<file path="config.mk">
export PLATFORM = asap7
export DESIGN_NAME = gcd_engine
export DESIGN_NICKNAME = d
export VERILOG_FILES = /design/src/rtl/gcd_pkg.sv /design/src/rtl/gcd_step.sv /design/src/rtl/gcd_engine.sv
export SDC_FILE = /design/constraint.sdc
export NUM_CORES = 1
export LEC_CHECK = 0
export BUFFER_PORTS_ARGS = -buffer_cell BUFx2_ASAP7_75t_R
export CORE_MARGIN = 2.5
export CORE_UTILIZATION = 30
export CORNER = WC
export DETAILED_ROUTE_END_ITERATION = 10
export MAX_ROUTING_LAYER = M5
export PLACE_DENSITY_LB_ADDON = 0.15
export REMOVE_ABC_BUFFERS = 1
export SETUP_SLACK_MARGIN = 10.0
export SLEW_MARGIN = 20
export SYNTH_ARGS = -nofsm -noshare
export SYNTH_HDL_FRONTEND = slang
export SYNTH_SLANG_ARGS = --single-unit
</file>
<file path="constraint.sdc">
# times in ps, capacitances in fF
create_clock -name clk -period 523 [get_ports clk]
set_input_delay 52.3 -clock clk [delete_from_list [all_inputs] [get_ports clk]]
set_output_delay 52.3 -clock clk [all_outputs]
set_load 1 [all_outputs]
</file>
<file path="src/rtl/gcd_pkg.sv">
// Shared types and constants for the GCD engine.
package gcd_pkg;

  // Default operand and result width
  localparam int GCD_WIDTH = 8;

  // Controller states
  typedef enum logic [1:0] {
    IDLE = 2'd0,
    CALC = 2'd1,
    DONE = 2'd2
  } state_t;

endpackage

</file>
<file path="src/rtl/gcd_step.sv">
// One step of subtractive Euclid as pure combinational logic.
// The checks run in priority order:
//   a == 0  -> done, result b
//   b == 0  -> done, result a
//   a == b  -> done, result a
//   a >  b  -> a - b
//   else    -> b - a
// The larger operand is always the minuend, so the WIDTH-bit unsigned
// difference never wraps.
import gcd_pkg::*;

module gcd_step #(
  parameter int WIDTH = GCD_WIDTH
) (
  input  logic [WIDTH-1:0] a,
  input  logic [WIDTH-1:0] b,
  output logic [WIDTH-1:0] a_next,
  output logic [WIDTH-1:0] b_next,
  output logic             done,
  output logic [WIDTH-1:0] result
);

  // Priority compare/subtract; operands pass through unchanged when done
  always_comb begin
    a_next = a;
    b_next = b;
    done   = 1'b0;
    result = '0;
    if (a == '0) begin
      done   = 1'b1;
      result = b;
    end else if (b == '0) begin
      done   = 1'b1;
      result = a;
    end else if (a == b) begin
      done   = 1'b1;
      result = a;
    end else if (a > b) begin
      a_next = a - b;
    end else begin
      b_next = b - a;
    end
  end

endmodule

</file>
<file path="src/rtl/gcd_engine.sv">
// Sequential GCD engine.
// - Takes an operand pair over a valid/ready handshake.
// - Performs one Euclid step per clock.
// - Returns the result over a valid/ready handshake.
// Optional macro GCD_CYCLE_CNT_EN adds the cycles_out port, which reports
// the number of CALC cycles spent on the current result.
import gcd_pkg::*;

module gcd_engine #(
  parameter int WIDTH = GCD_WIDTH
) (
  input  logic             clk,
  input  logic             rst_n,
  input  logic             in_valid,
  output logic             in_ready,
  input  logic [WIDTH-1:0] a_in,
  input  logic [WIDTH-1:0] b_in,
  output logic             out_valid,
  input  logic             out_ready,
  output logic [WIDTH-1:0] gcd_out
`ifdef GCD_CYCLE_CNT_EN
  ,
  output logic [WIDTH-1:0] cycles_out
`endif
);

  state_t           state;
  state_t           state_next;
  logic [WIDTH-1:0] a_reg;
  logic [WIDTH-1:0] b_reg;
  logic [WIDTH-1:0] result_reg;
  logic [WIDTH-1:0] a_step;
  logic [WIDTH-1:0] b_step;
  logic [WIDTH-1:0] step_result;
  logic             step_done;
  logic             in_fire;
  logic             out_fire;
  logic             calc;

  gcd_step #(
    .WIDTH (WIDTH)
  ) u_step (
    .a      (a_reg),
    .b      (b_reg),
    .a_next (a_step),
    .b_next (b_step),
    .done   (step_done),
    .result (step_result)
  );

  // Handshake strobes and outputs decoded from state
  assign in_ready  = (state == IDLE);
  assign out_valid = (state == DONE);
  assign calc      = (state == CALC);
  assign in_fire   = in_valid && in_ready;
  assign out_fire  = out_valid && out_ready;
  assign gcd_out   = result_reg;

  // Next-state logic for IDLE -> CALC -> DONE -> IDLE
  always_comb begin
    state_next = state;
    case (state)
      IDLE:    if (in_fire)   state_next = CALC;
      CALC:    if (step_done) state_next = DONE;
      DONE:    if (out_fire)  state_next = IDLE;
      default: state_next = IDLE;
    endcase
  end

  // State register
  always_ff @(posedge clk or negedge rst_n) begin
    if (!rst_n) begin
      state <= IDLE;
    end else begin
      state <= state_next;
    end
  end

  // Operand registers: captured on accept, updated by each Euclid step
  always_ff @(posedge clk or negedge rst_n) begin
    if (!rst_n) begin
      a_reg <= '0;
      b_reg <= '0;
    end else if (in_fire) begin
      a_reg <= a_in;
      b_reg <= b_in;
    end else if (calc && !step_done) begin
      a_reg <= a_step;
      b_reg <= b_step;
    end
  end

  // Result register: loaded when CALC finishes, then kept until the next result
  always_ff @(posedge clk or negedge rst_n) begin
    if (!rst_n) begin
      result_reg <= '0;
    end else if (calc && step_done) begin
      result_reg <= step_result;
    end
  end

`ifdef GCD_CYCLE_CNT_EN
  logic [WIDTH-1:0] cycle_cnt;

  // CALC-cycle counter:
  // - clears on accept
  // - counts every CALC cycle, including the final one
  // - saturates at all-ones
  always_ff @(posedge clk or negedge rst_n) begin
    if (!rst_n) begin
      cycle_cnt <= '0;
    end else if (in_fire) begin
      cycle_cnt <= '0;
    end else if (calc && (cycle_cnt != '1)) begin
      cycle_cnt <= cycle_cnt + 1'b1;
    end
  end

  assign cycles_out = cycle_cnt;
`else
  // Cycle counting not built; no counter and no cycles_out port.
`endif

endmodule

</file>
==> results of run 1 <==
## routing by layer
| layer | wire [µm] | up-vias | global-route usage |
|---|---|---|---|
| M1 | - | 1088 | - |
| M7 | 0 | - | - |
| M2 | 388 | 1620 | 0.1067 |
| M4 | 75 | 13 | 0.01026 |
| M6 | 0 | 0 | - |
| M3 | 417 | 117 | 0.08246 |
| M5 | 29 | 0 | 0.01286 |
## worst reg2reg max path, delay by kind of cell (launching register included)
family,cells,stage delay (ps)
DFF,1,123
and+or+nand+nor,2,97
AOI/OAI and AO/OA,4,167
buffers and inverters,2,97
## final cells by class
cell class / instances / area [µm²] / share of cell area
multi-input combinational: 186 / 21.70 / 0.5072
sequential: 26 / 9.856 / 0.2304
timing repair buffer: 81 / 6.094 / 0.1425
tap: 78 / 2.274 / 0.05317
inverter: 28 / 1.239 / 0.02897
tie: 26 / 1.137 / 0.02658
clock buffer: 4 / 0.4811 / 0.01125
## synthesized netlist by cell type, drive strengths merged
| library cell | count | area share |
|---|---|---|
| OAI21 | 4 | 0.013 |
| AOI221 | 1 | 0.0058 |
| NOR3 | 1 | 0.0045 |
| AO21 | 21 | 0.052 |
| OR5 | 2 | 0.0066 |
| OA221 | 2 | 0.013 |
| XOR2 | 10 | 0.046 |
| OR3 | 6 | 0.015 |
| OA22 | 3 | 0.012 |
| AOI211 | 1 | 0.0049 |
| AND3 | 9 | 0.022 |
| FA | 2 | 0.012 |
| DFFASRHQN | 26 | 0.28 |
| AOI22 | 5 | 0.021 |
| OR2 | 6 | 0.015 |
| OA211 | 6 | 0.020 |
| AOI21 | 4 | 0.013 |
| NOR2 | 11 | 0.029 |
| AO22 | 8 | 0.030 |
| OAI22 | 10 | 0.041 |
| TIEHI | 1 | 0.0012 |
| NAND2 | 10 | 0.025 |
| AO32 | 14 | 0.046 |
| XNOR2 | 8 | 0.036 |
| AND4 | 6 | 0.017 |
| AND2 | 16 | 0.040 |
| AO211 | 2 | 0.013 |
| MAJ | 6 | 0.022 |
| AO31 | 1 | 0.0066 |
| OR4 | 4 | 0.012 |
| BUF | 28 | 0.072 |
| OA21 | 7 | 0.020 |
| INV | 28 | 0.035 |
## final timing paths
kind                       startpoint          to  cells after the start
setup / recovery             a_reg[1]    a_reg[6]                      8
min in group clk            out_ready    state[1]                      4
hold reg to reg            gcd_out[2]  gcd_out[2]                      2
max in group asynchronous       rst_n    b_reg[2]                      1
hold / removal                  rst_n    a_reg[7]                      1
setup reg to reg             a_reg[1]    a_reg[6]                      8
## cell families after synthesis
| kind of cell | share of synthesized area |
|---|---|
| compound gates | 0.3122 |
| simple gates | 0.1852 |
| buf+inv | 0.1068 |
| flops | 0.2788 |
| xor+xnor | 0.08206 |
| fa+ha+maj | 0.03381 |
| other cells | 0.001237 |
## through the flow
stage	util	area [µm²]	TNS, ps	hold WS (ps)	cells
finish	0.3762	42.78	0	-2.496	429
global route	0.3762	42.78	-0.3363	1.673	429
CTS	0.3701	42.09	0	1.014	421
detailed placement	0.3626	41.23	0	89.39	412
global placement	0.3626	41.23	0	88.32	412
floorplan	-	33.90	-281.8	24.05	266
## timing repair
action	CTS	global route
endpoints found under the setup margin	5	13
pin swaps	1	8
hold buffers	2	0
gates resized for setup	1	6
endpoints found under the hold margin	2	0
setup buffers	3	8
==> key figures, run 1 <==
Route
  • Initial drt markers: 104
  • Routed wire per std cell: 2.126 µm
  • WL final: 912 µm
  • First drt pass iteration count: 2
  • # DRC: 0
  • Vias post-DR: 2838
  • Routed vias/inst: 6.615
  • Remaining antenna violation count: 0

Outcome
  • Failing checks: negative hold slack
  • Status: finished with violations

Timing
  • Post-route setup slack: 15.02 ps
  • Slew @ Worst Pin: 189.0 ps
  • Hold Fails Final Rpt: 7
  • Worst slew margin: 0.4093
  • Tcrit/Tclk final: 0.9713
  • Fmax achieved: 1969 MHz
  • Max Slew Vio Count: 0
  • Fin crit period: 508.0 ps
  • Endpoints failing setup: 0
  • RSZ-0062 raised after global routing: true
  • Final Skew: 4.767 ps
  • Hold Slack: -2.496 ps

Worst setup path
  • CP cell instances: BUFx2 > AND4x1 > AOI22x1 > OA211x2 > OA21x2 > NOR2x2 > BUFx2 > OA22x2
  • Kind of cell adding the most delay to the critical path: compound AO/OA/AOI/OAI gates
  • Setup crit end kind: register
  • CP dominant cell by count: BUFx2
  • Critical path buffers and inverters: 2
  • Crit path launch type: register
  • Required @ worst endpoint: 578 ps
  • Slowest CP cell: DFFASRHQNx1
  • Crit-path max FO: 7
  • CP max stage delay: 123 ps
  • Worst Path Arrival: 563 ps
  • Critical path class: reg2reg
  • R2R Setup Slk: 15 ps

Placed design
  • GP Congestion: 0.6050
  • Hpwl dp: 708.1 µm
  • Place WS: 0.8730 ps
  • Port bufs: 29

Floorplanning
  • Die Ht: 15.86 µm
  • FP Rows: 39
  • Die area: 251.4 µm²
  • Top Ports: 30
  • Core area: 113.7 µm²
  • Die Width: 15.86 µm
  • Starting Density: 0.3109

Synthesis
  • Netlist Area Pre-Place: 35.36 µm²
  • Syn Area/Cell: 0.1314 µm²
  • Yosys cell types: 38
  • Syn Inst Count: 269
  • Synth warnings: 1
  • Flops & latches, synth: 26
  • Register area share after synthesis: 0.2788

Clocking
  • Clock tree buffer depth: 2
  • Worst skew pair latency: 80 ps
  • Worst-path clk slew: 46 ps
  • H-tree lvl count: 1
  • Clock Sinks: 26
  • CTS buffer count: 3
  • CTS tree: built
  • Root Buffer: BUFx4

Job
  • Max cap viols: 0

GRT
  • Pin count of the biggest net entering global routing: 32
  • GRT Total Usage: 0.05696
  • First-pass GRT wire length: 1399 µm
  • GRT overflow: 0
  • Vias in the first global route: 2598

Finish
  • Area grow syn2layout: 20.99%
  • Ratio of cells with drive above 1 in the final layout: 0.4387
  • # nets final: 374
  • Most common cell after layout, fill and taps aside: BUFx2
  • Most frequent cells in the layout: BUFx2 (72), INVx1 (27), DFFASRHQNx1 (26), TIEHIx1 (26), AO21x1 (20)
  • # diodes: 0
  • # fillers: 626

Min path
  • Min-Delay Path Class: in2async
Power of run 1 is left out: the tool's default activity adds up to more than one toggle a clock period on the data nets, which glitch-free logic cannot reach.
==> run 2, diff against run 1 <==
==> constraint.sdc (replaced) <==
# times in ps, capacitances in fF
create_clock -name clk -period 523 [get_ports clk]
set_input_delay 0 -clock clk [delete_from_list [all_inputs] [get_ports clk]]
set_output_delay 0 -clock clk [all_outputs]
set_load 1 [all_outputs]
==> run 2 against run 1 <==
  * Routed wire length increased by 1.5%
  * Critical path type unchanged
  * Global-route usage hardly changed
  * Cell count grew 6.5%
  * The run now ends clean
  * Non-clock buffer count rose by 28
  * Critical path depth unchanged
  * Via count up 3.8%
  * Sequential share of layout area decreased by 1.0 points
  * Register-to-register slack better by 2 ps
  * Die area did not move
==> key figures, run 2 (synthesis gave the netlist of run 1 again) <==
Outcome
  • Status: complete, no violations

Job
  • Max cap viols: 0 (unchanged)

Min path
  • Min-Delay Path Class: in2reg
  • Hold Path Depth: 5

Timing
  • Endpoints failing setup: 0 (unchanged)
  • Hold Fails Final Rpt: 0 (-7)
  • Fmax achieved: 1977 MHz (+0.40%)
  • RSZ-0062 raised after global routing: true
  • Max Slew Vio Count: 0 (unchanged)
  • Tcrit/Tclk final: 0.9674 (-0.003896)
  • Slew @ Worst Pin: 191.8 ps (+2.779 ps)
  • Hold Slack: 1.902 ps (+4.399 ps)
  • Final Skew: 5.108 ps (+0.3410 ps)
  • Fin crit period: 505.9 ps (-2.037 ps)
  • Worst slew margin: 0.4006 (-0.008685)

Worst setup path
  • R2R Setup Slk: 17 ps (+2 ps)
  • Worst reg-to-reg path cell count: 8 (unchanged)
  • CP max stage delay: 110 ps (-13 ps)
  • Setup crit end kind: register
  • CP cell instances: BUFx3 > XOR2x2 > OR4x1 > OA211x2 > OA21x2 > NOR2x2 > BUFx2 > OA22x2
  • Crit path launch type: register
  • Critical path buffers and inverters: 2 (unchanged)
  • Worst Path Arrival: 561 ps (-2 ps)
  • Crit. Startpoint: a_reg[0]
  • Kind of cell adding the most delay to the critical path: compound AO/OA/AOI/OAI gates
  • RR Endpoint: a_reg[6]
  • Stages on worst setup path: 8 (unchanged)
  • Crit-path max FO: 7 (unchanged)
  • Slowest CP cell: DFFASRHQNx1
  • RR Startpoint: a_reg[0]
  • Required @ worst endpoint: 578 ps (about the same)
  • Critical path class: reg2reg
  • Worst setup path end: a_reg[6]

Floorplanning
  • Core area: 113.7 µm² (unchanged)
  • FP Rows: 39 (unchanged)
  • Starting Density: 0.3109 (unchanged)
  • Die Width: 15.86 µm (unchanged)
  • Die Ht: 15.86 µm (unchanged)
  • Top Ports: 30 (unchanged)
  • Die area: 251.4 µm² (unchanged)

Finish
  • # diodes: 0 (unchanged)
  • Most frequent cells in the layout: BUFx2 (100), INVx1 (27), DFFASRHQNx1 (26), TIEHIx1 (26), AO21x1 (20)
  • Ratio of cells with drive above 1 in the final layout: 0.4802 (+0.04146)
  • # nets final: 402 (+7.5%)
  • # fillers: 623 (-0.48%)
  • Most common cell after layout, fill and taps aside: BUFx2
  • Area grow syn2layout: 26.76%

Clocking
  • Worst-path clk slew: 45 ps (about the same)
  • Clock Sinks: 26 (unchanged)
  • Worst skew pair latency: 80 ps (about the same)
  • H-tree lvl count: 1 (unchanged)
  • Clock tree buffer depth: 2 (unchanged)
  • Root Buffer: BUFx4
  • CTS buffer count: 3 (unchanged)
  • CTS tree: built

Route
  • M2 Wirelength: 397 µm (+2.3%)
  • Remaining antenna violation count: 0 (unchanged)
  • Routed vias/inst: 6.444 (-2.6%)
  • WL final: 926 µm (+1.5%)
  • # DRC: 0 (unchanged)
  • First drt pass iteration count: 2 (unchanged)
  • Routed wire per std cell: 2.026 µm (-4.7%)
  • M4 routed WL: 69 µm (-8.0%)
  • Initial drt markers: 92 (-12%)
  • DR WL M3: 428 µm (+2.6%)
  • Vias post-DR: 2945 (+3.8%)

GRT
  • First-pass GRT wire length: 1422 µm (+1.6%)
  • Vias in the first global route: 2738 (+5.4%)
  • GRT overflow: 0 (unchanged)
  • Pin count of the biggest net entering global routing: 32 (unchanged)
  • GRT Total Usage: 0.05745 (+0.0004981)

Placed design
  • Port bufs: 29 (unchanged)
  • GP Congestion: 0.6050 (unchanged)
  • Hpwl dp: 708.1 µm (unchanged)
[run 2: timing repair]
item	CTS	global route
endpoints found under the setup margin	5	13
setup buffers	3	8
pin swaps	1	8
resized for setup	1	6
endpoints found under the hold margin	41	0
hold buffers	30	0
[run 2: area by class of cell]
cell class	instances	area, µm²	share of cell area
tie	26	1.137	0.02537
inverter	28	1.239	0.02765
multi-input combinational	186	21.70	0.4841
timing repair buffer	109	8.136	0.1815
clock buffer	4	0.4811	0.01074
sequential	26	9.856	0.2199
tap	78	2.274	0.05075
[run 2: worst min-delay path by stage]
stage	start	endpoint	slack, ps
after floorplan	rst_n	a_reg[0]	-28
after global placement	out_ready	state[1]	36
after detailed placement	out_ready	state[1]	37
after CTS	a_in[6]	a_reg[6]	0.4
after global routing	a_in[6]	a_reg[6]	0.8
final	a_in[6]	a_reg[6]	2
[run 2: tightest hold or removal path, cell delays in order]
cell	delay, ps
BUFx2	23
BUFx2	26
INVx1	13
AOI22x1	13
OA22x2	36
[run 2: through the flow]
| step | cell area (µm²) | setup WS [ps] | cells | TNS (ps) | utilization |
|---|---|---|---|---|---|
| finish | 44.82 | 17.05 | 457 | 0 | 0.3941 |
| global route | 44.82 | -0.3104 | 457 | -0.3104 | 0.3941 |
| CTS | 44.13 | 12.18 | 449 | 0 | 0.3881 |
| detailed placement | 41.23 | 0.8730 | 412 | 0 | 0.3626 |
| global placement | 41.23 | 8.306 | 412 | 0 | 0.3626 |
| floorplan | 33.90 | -53.21 | 266 | -281.8 | - |
[run 2: per-layer routing]
metal | global-route usage | part of all wire
M2 | 0.1057 | 0.43
M6 | - | 0
M5 | 0.01350 | 0.033
M3 | 0.08508 | 0.46
M4 | 0.009473 | 0.075
M7 | - | 0
Power of run 2 is left out for the same reason.
==> run 3, diff against run 2 <==
==> constraint.sdc (replaced) <==
# times in ps, capacitances in fF
create_clock -name clk -period 550 [get_ports clk]
set_input_delay 0 -clock clk [delete_from_list [all_inputs] [get_ports clk]]
set_output_delay 0 -clock clk [all_outputs]
set_load 1 [all_outputs]
==> run 3 against run 2 <==
  * Non-clock buffer count down 16
  * Routed wire length fell by 2.6%
  * Critical path depth up 2
  * Via count fell by 4.0%
  * Core utilization shrank 0.99 points
  * Register-to-register slack better by 7 ps
  * Cell count fell by 3.5%
  * First-iteration DRC count fell by 14%
==> key figures, run 3 (synthesis gave the netlist of run 1 again) <==
Worst setup path
  • Worst Path Arrival: 576 ps (+14 ps)
  • Setup crit end kind: register
  • Worst reg-to-reg path cell count: 10 (+2)
  • Crit-path max FO: 6 (-1)
  • Crit. Startpoint: a_reg[4]
  • Critical path class: reg2reg
  • RR Startpoint: a_reg[4]
  • Crit path launch type: register
  • R2R Setup Slk: 24 ps (+7 ps)
  • Required @ worst endpoint: 600 ps (+22 ps)
  • Worst setup path end: a_reg[5]
  • RR Endpoint: a_reg[5]

Route
  • Routed wire per std cell: 2.045 µm (+0.94%)
  • # DRC: 0 (unchanged)
  • WL final: 902 µm (-2.6%)
  • Initial drt markers: 79 (-14%)
  • Vias post-DR: 2826 (-4.0%)
  • DR WL M3: 429 µm (+0.23%)
  • M4 routed WL: 49 µm (-29%)
  • M2 Wirelength: 396 µm (-0.25%)
  • Routed vias/inst: 6.408 (-0.56%)
  • First drt pass iteration count: 4 (+2)
  • Remaining antenna violation count: 0 (unchanged)

Timing
  • Hold Fails Final Rpt: 0 (unchanged)
  • Slew @ Worst Pin: 185.2 ps (-6.577 ps)
  • Tcrit/Tclk final: 0.9557 (-0.01169)
  • Endpoints failing setup: 0 (unchanged)
  • Hold Slack: 1.459 ps (-0.4437 ps)
  • Fin crit period: 525.6 ps (+19.69 ps)
  • Post-route setup slack: 24.37 ps (+7.311 ps)
  • RSZ-0062 raised after global routing: false
  • Worst slew margin: 0.4212 (+0.02055)
  • Final Skew: 4.424 ps (-0.6839 ps)
  • Fmax achieved: 1902 MHz (-3.7%)
  • Max Slew Vio Count: 0 (unchanged)

Clocking
  • CTS buffer count: 3 (unchanged)
  • Worst-path clk slew: 46 ps (about the same)
  • Root Buffer: BUFx4
  • H-tree lvl count: 1 (unchanged)
  • Worst skew pair latency: 80 ps (about the same)
  • Clock tree buffer depth: 2 (unchanged)
  • CTS tree: built
  • Clock Sinks: 26 (unchanged)

Placed design
  • GP Congestion: 0.6587 (+8.9%)
  • Hpwl dp: 703.8 µm (-0.61%)
  • Placed Cells: 405 (-1.7%)
  • Port bufs: 29 (unchanged)
  • Place WS: 17.58 ps (+16.71 ps)

Finish
  • Most frequent cells in the layout: BUFx2 (89), INVx1 (27), DFFASRHQNx1 (26), TIEHIx1 (26), AO21x1 (20)
  • Most common cell after layout, fill and taps aside: BUFx2
  • Core Util, Final: 0.3842 (-0.009872)
  • # nets final: 386 (-4.0%)
  • Area grow syn2layout: 23.59%
  • Ratio of cells with drive above 1 in the final layout: 0.4573 (-0.02291)
  • Final Non-Filler Cells: 441 (-3.5%)
  • # fillers: 634 (+1.8%)
  • # diodes: 0 (unchanged)

Pwr
  • Leak Pwr: 415.2 nW
  • Worst IR drop on VDD: 3.225 mV
  • Cell Pwr Density: 13030 nW/µm²

GRT
  • GRT Total Usage: 0.05577 (-0.001684)
  • First-pass GRT wire length: 1395 µm (-1.9%)
  • GRT overflow: 0 (unchanged)
  • Vias in the first global route: 2742 (+0.15%)
  • Pin count of the biggest net entering global routing: 32 (unchanged)

Floorplanning
  • Die Ht: 15.86 µm (unchanged)
  • Die area: 251.4 µm² (unchanged)
  • Top Ports: 30 (unchanged)
  • FP Rows: 39 (unchanged)
  • Core area: 113.7 µm² (unchanged)
  • Starting Density: 0.3109 (unchanged)
  • Die Width: 15.86 µm (unchanged)

Min path
  • Min-Delay Path Class: in2reg
  • Hold Path Depth: 5 (unchanged)

Job
  • Max cap viols: 0 (unchanged)

Outcome
  • Status: complete, no violations
## run 3: cell types whose count changed in the layout (fill, tap and decap cells not counted), sizes merged
cell | previous run | this run
BUF | 113 | 97
## run 3: worst max-delay path, cell delays in order (launching register included)
cell and delay (ps):
DFFASRHQNx1 120, BUFx2 46, INVx1 17, BUFx2 42
NAND2x1 20, OA211x2 64, OR4x1 63, XNOR2x2 50
AOI22x1 17, BUFx2 36, OAI22x1 19
## run 3: worst min-delay path by stage
stage / from / endpoint / slack, ps
6_report: a_in[6] / a_reg[6] / 1
3_3_place_gp: out_ready / state[1] / 36
3_5_place_dp: out_ready / state[1] / 36
4_1_cts: b_in[7] / b_reg[7] / 0.2
2_1_floorplan: rst_n / a_reg[0] / -28
5_1_grt: b_in[7] / b_reg[7] / 3
## run 3: timing repair
| action | CTS | global route |
|---|---|---|
| gates resized for setup | 0 | 3 |
| hold buffers | 29 | 0 |
| setup endpoints to repair | 0 | 6 |
| setup buffers | 0 | 3 |
| endpoints found under the hold margin | 41 | 0 |
## run 3: report_power, final
group	leakage, nW	switching, mW	internal (mW)
Combinational	347	0.213	0.238
Clock	8.25	0.0147	0.0126
Sequential	60.2	0.0163	0.0747
## run 3: per-stage QoR
step / setup TNS (ps) / instance area [µm²] / power (mW)
floorplan: -61.20 / 33.90 / 0.4445
global placement: 0 / 40.77 / 0.5327
detailed placement: 0 / 40.77 / 0.5316
CTS: 0 / 43.36 / 0.5658
global route: 0 / 43.70 / 0.5949
finish: 0 / 43.70 / 0.5695
## run 3: final cells by class
type	count	area, µm²	share of cell area
inverters	28	1.239	0.02836
tie cells	26	1.137	0.02603
multi-input cells	186	21.70	0.4965
clock buffers	4	0.4811	0.01101
flip-flops and latches	26	9.856	0.2256
well taps	78	2.274	0.05205
repair buffers	93	7.013	0.1605
## run 3: metal layers
| layer | vias to the layer above | track usage | share of wire |
|---|---|---|---|
| M7 | - | - | 0 |
| M6 | 0 | - | 0 |
| M5 | 0 | 0.01173 | 0.030 |
| M4 | 15 | 0.009473 | 0.054 |
| M3 | 98 | 0.08687 | 0.48 |
| M2 | 1601 | 0.09850 | 0.44 |
| M1 | 1112 | - | - |
No activity file was read; power rests on OpenSTA's default activity.
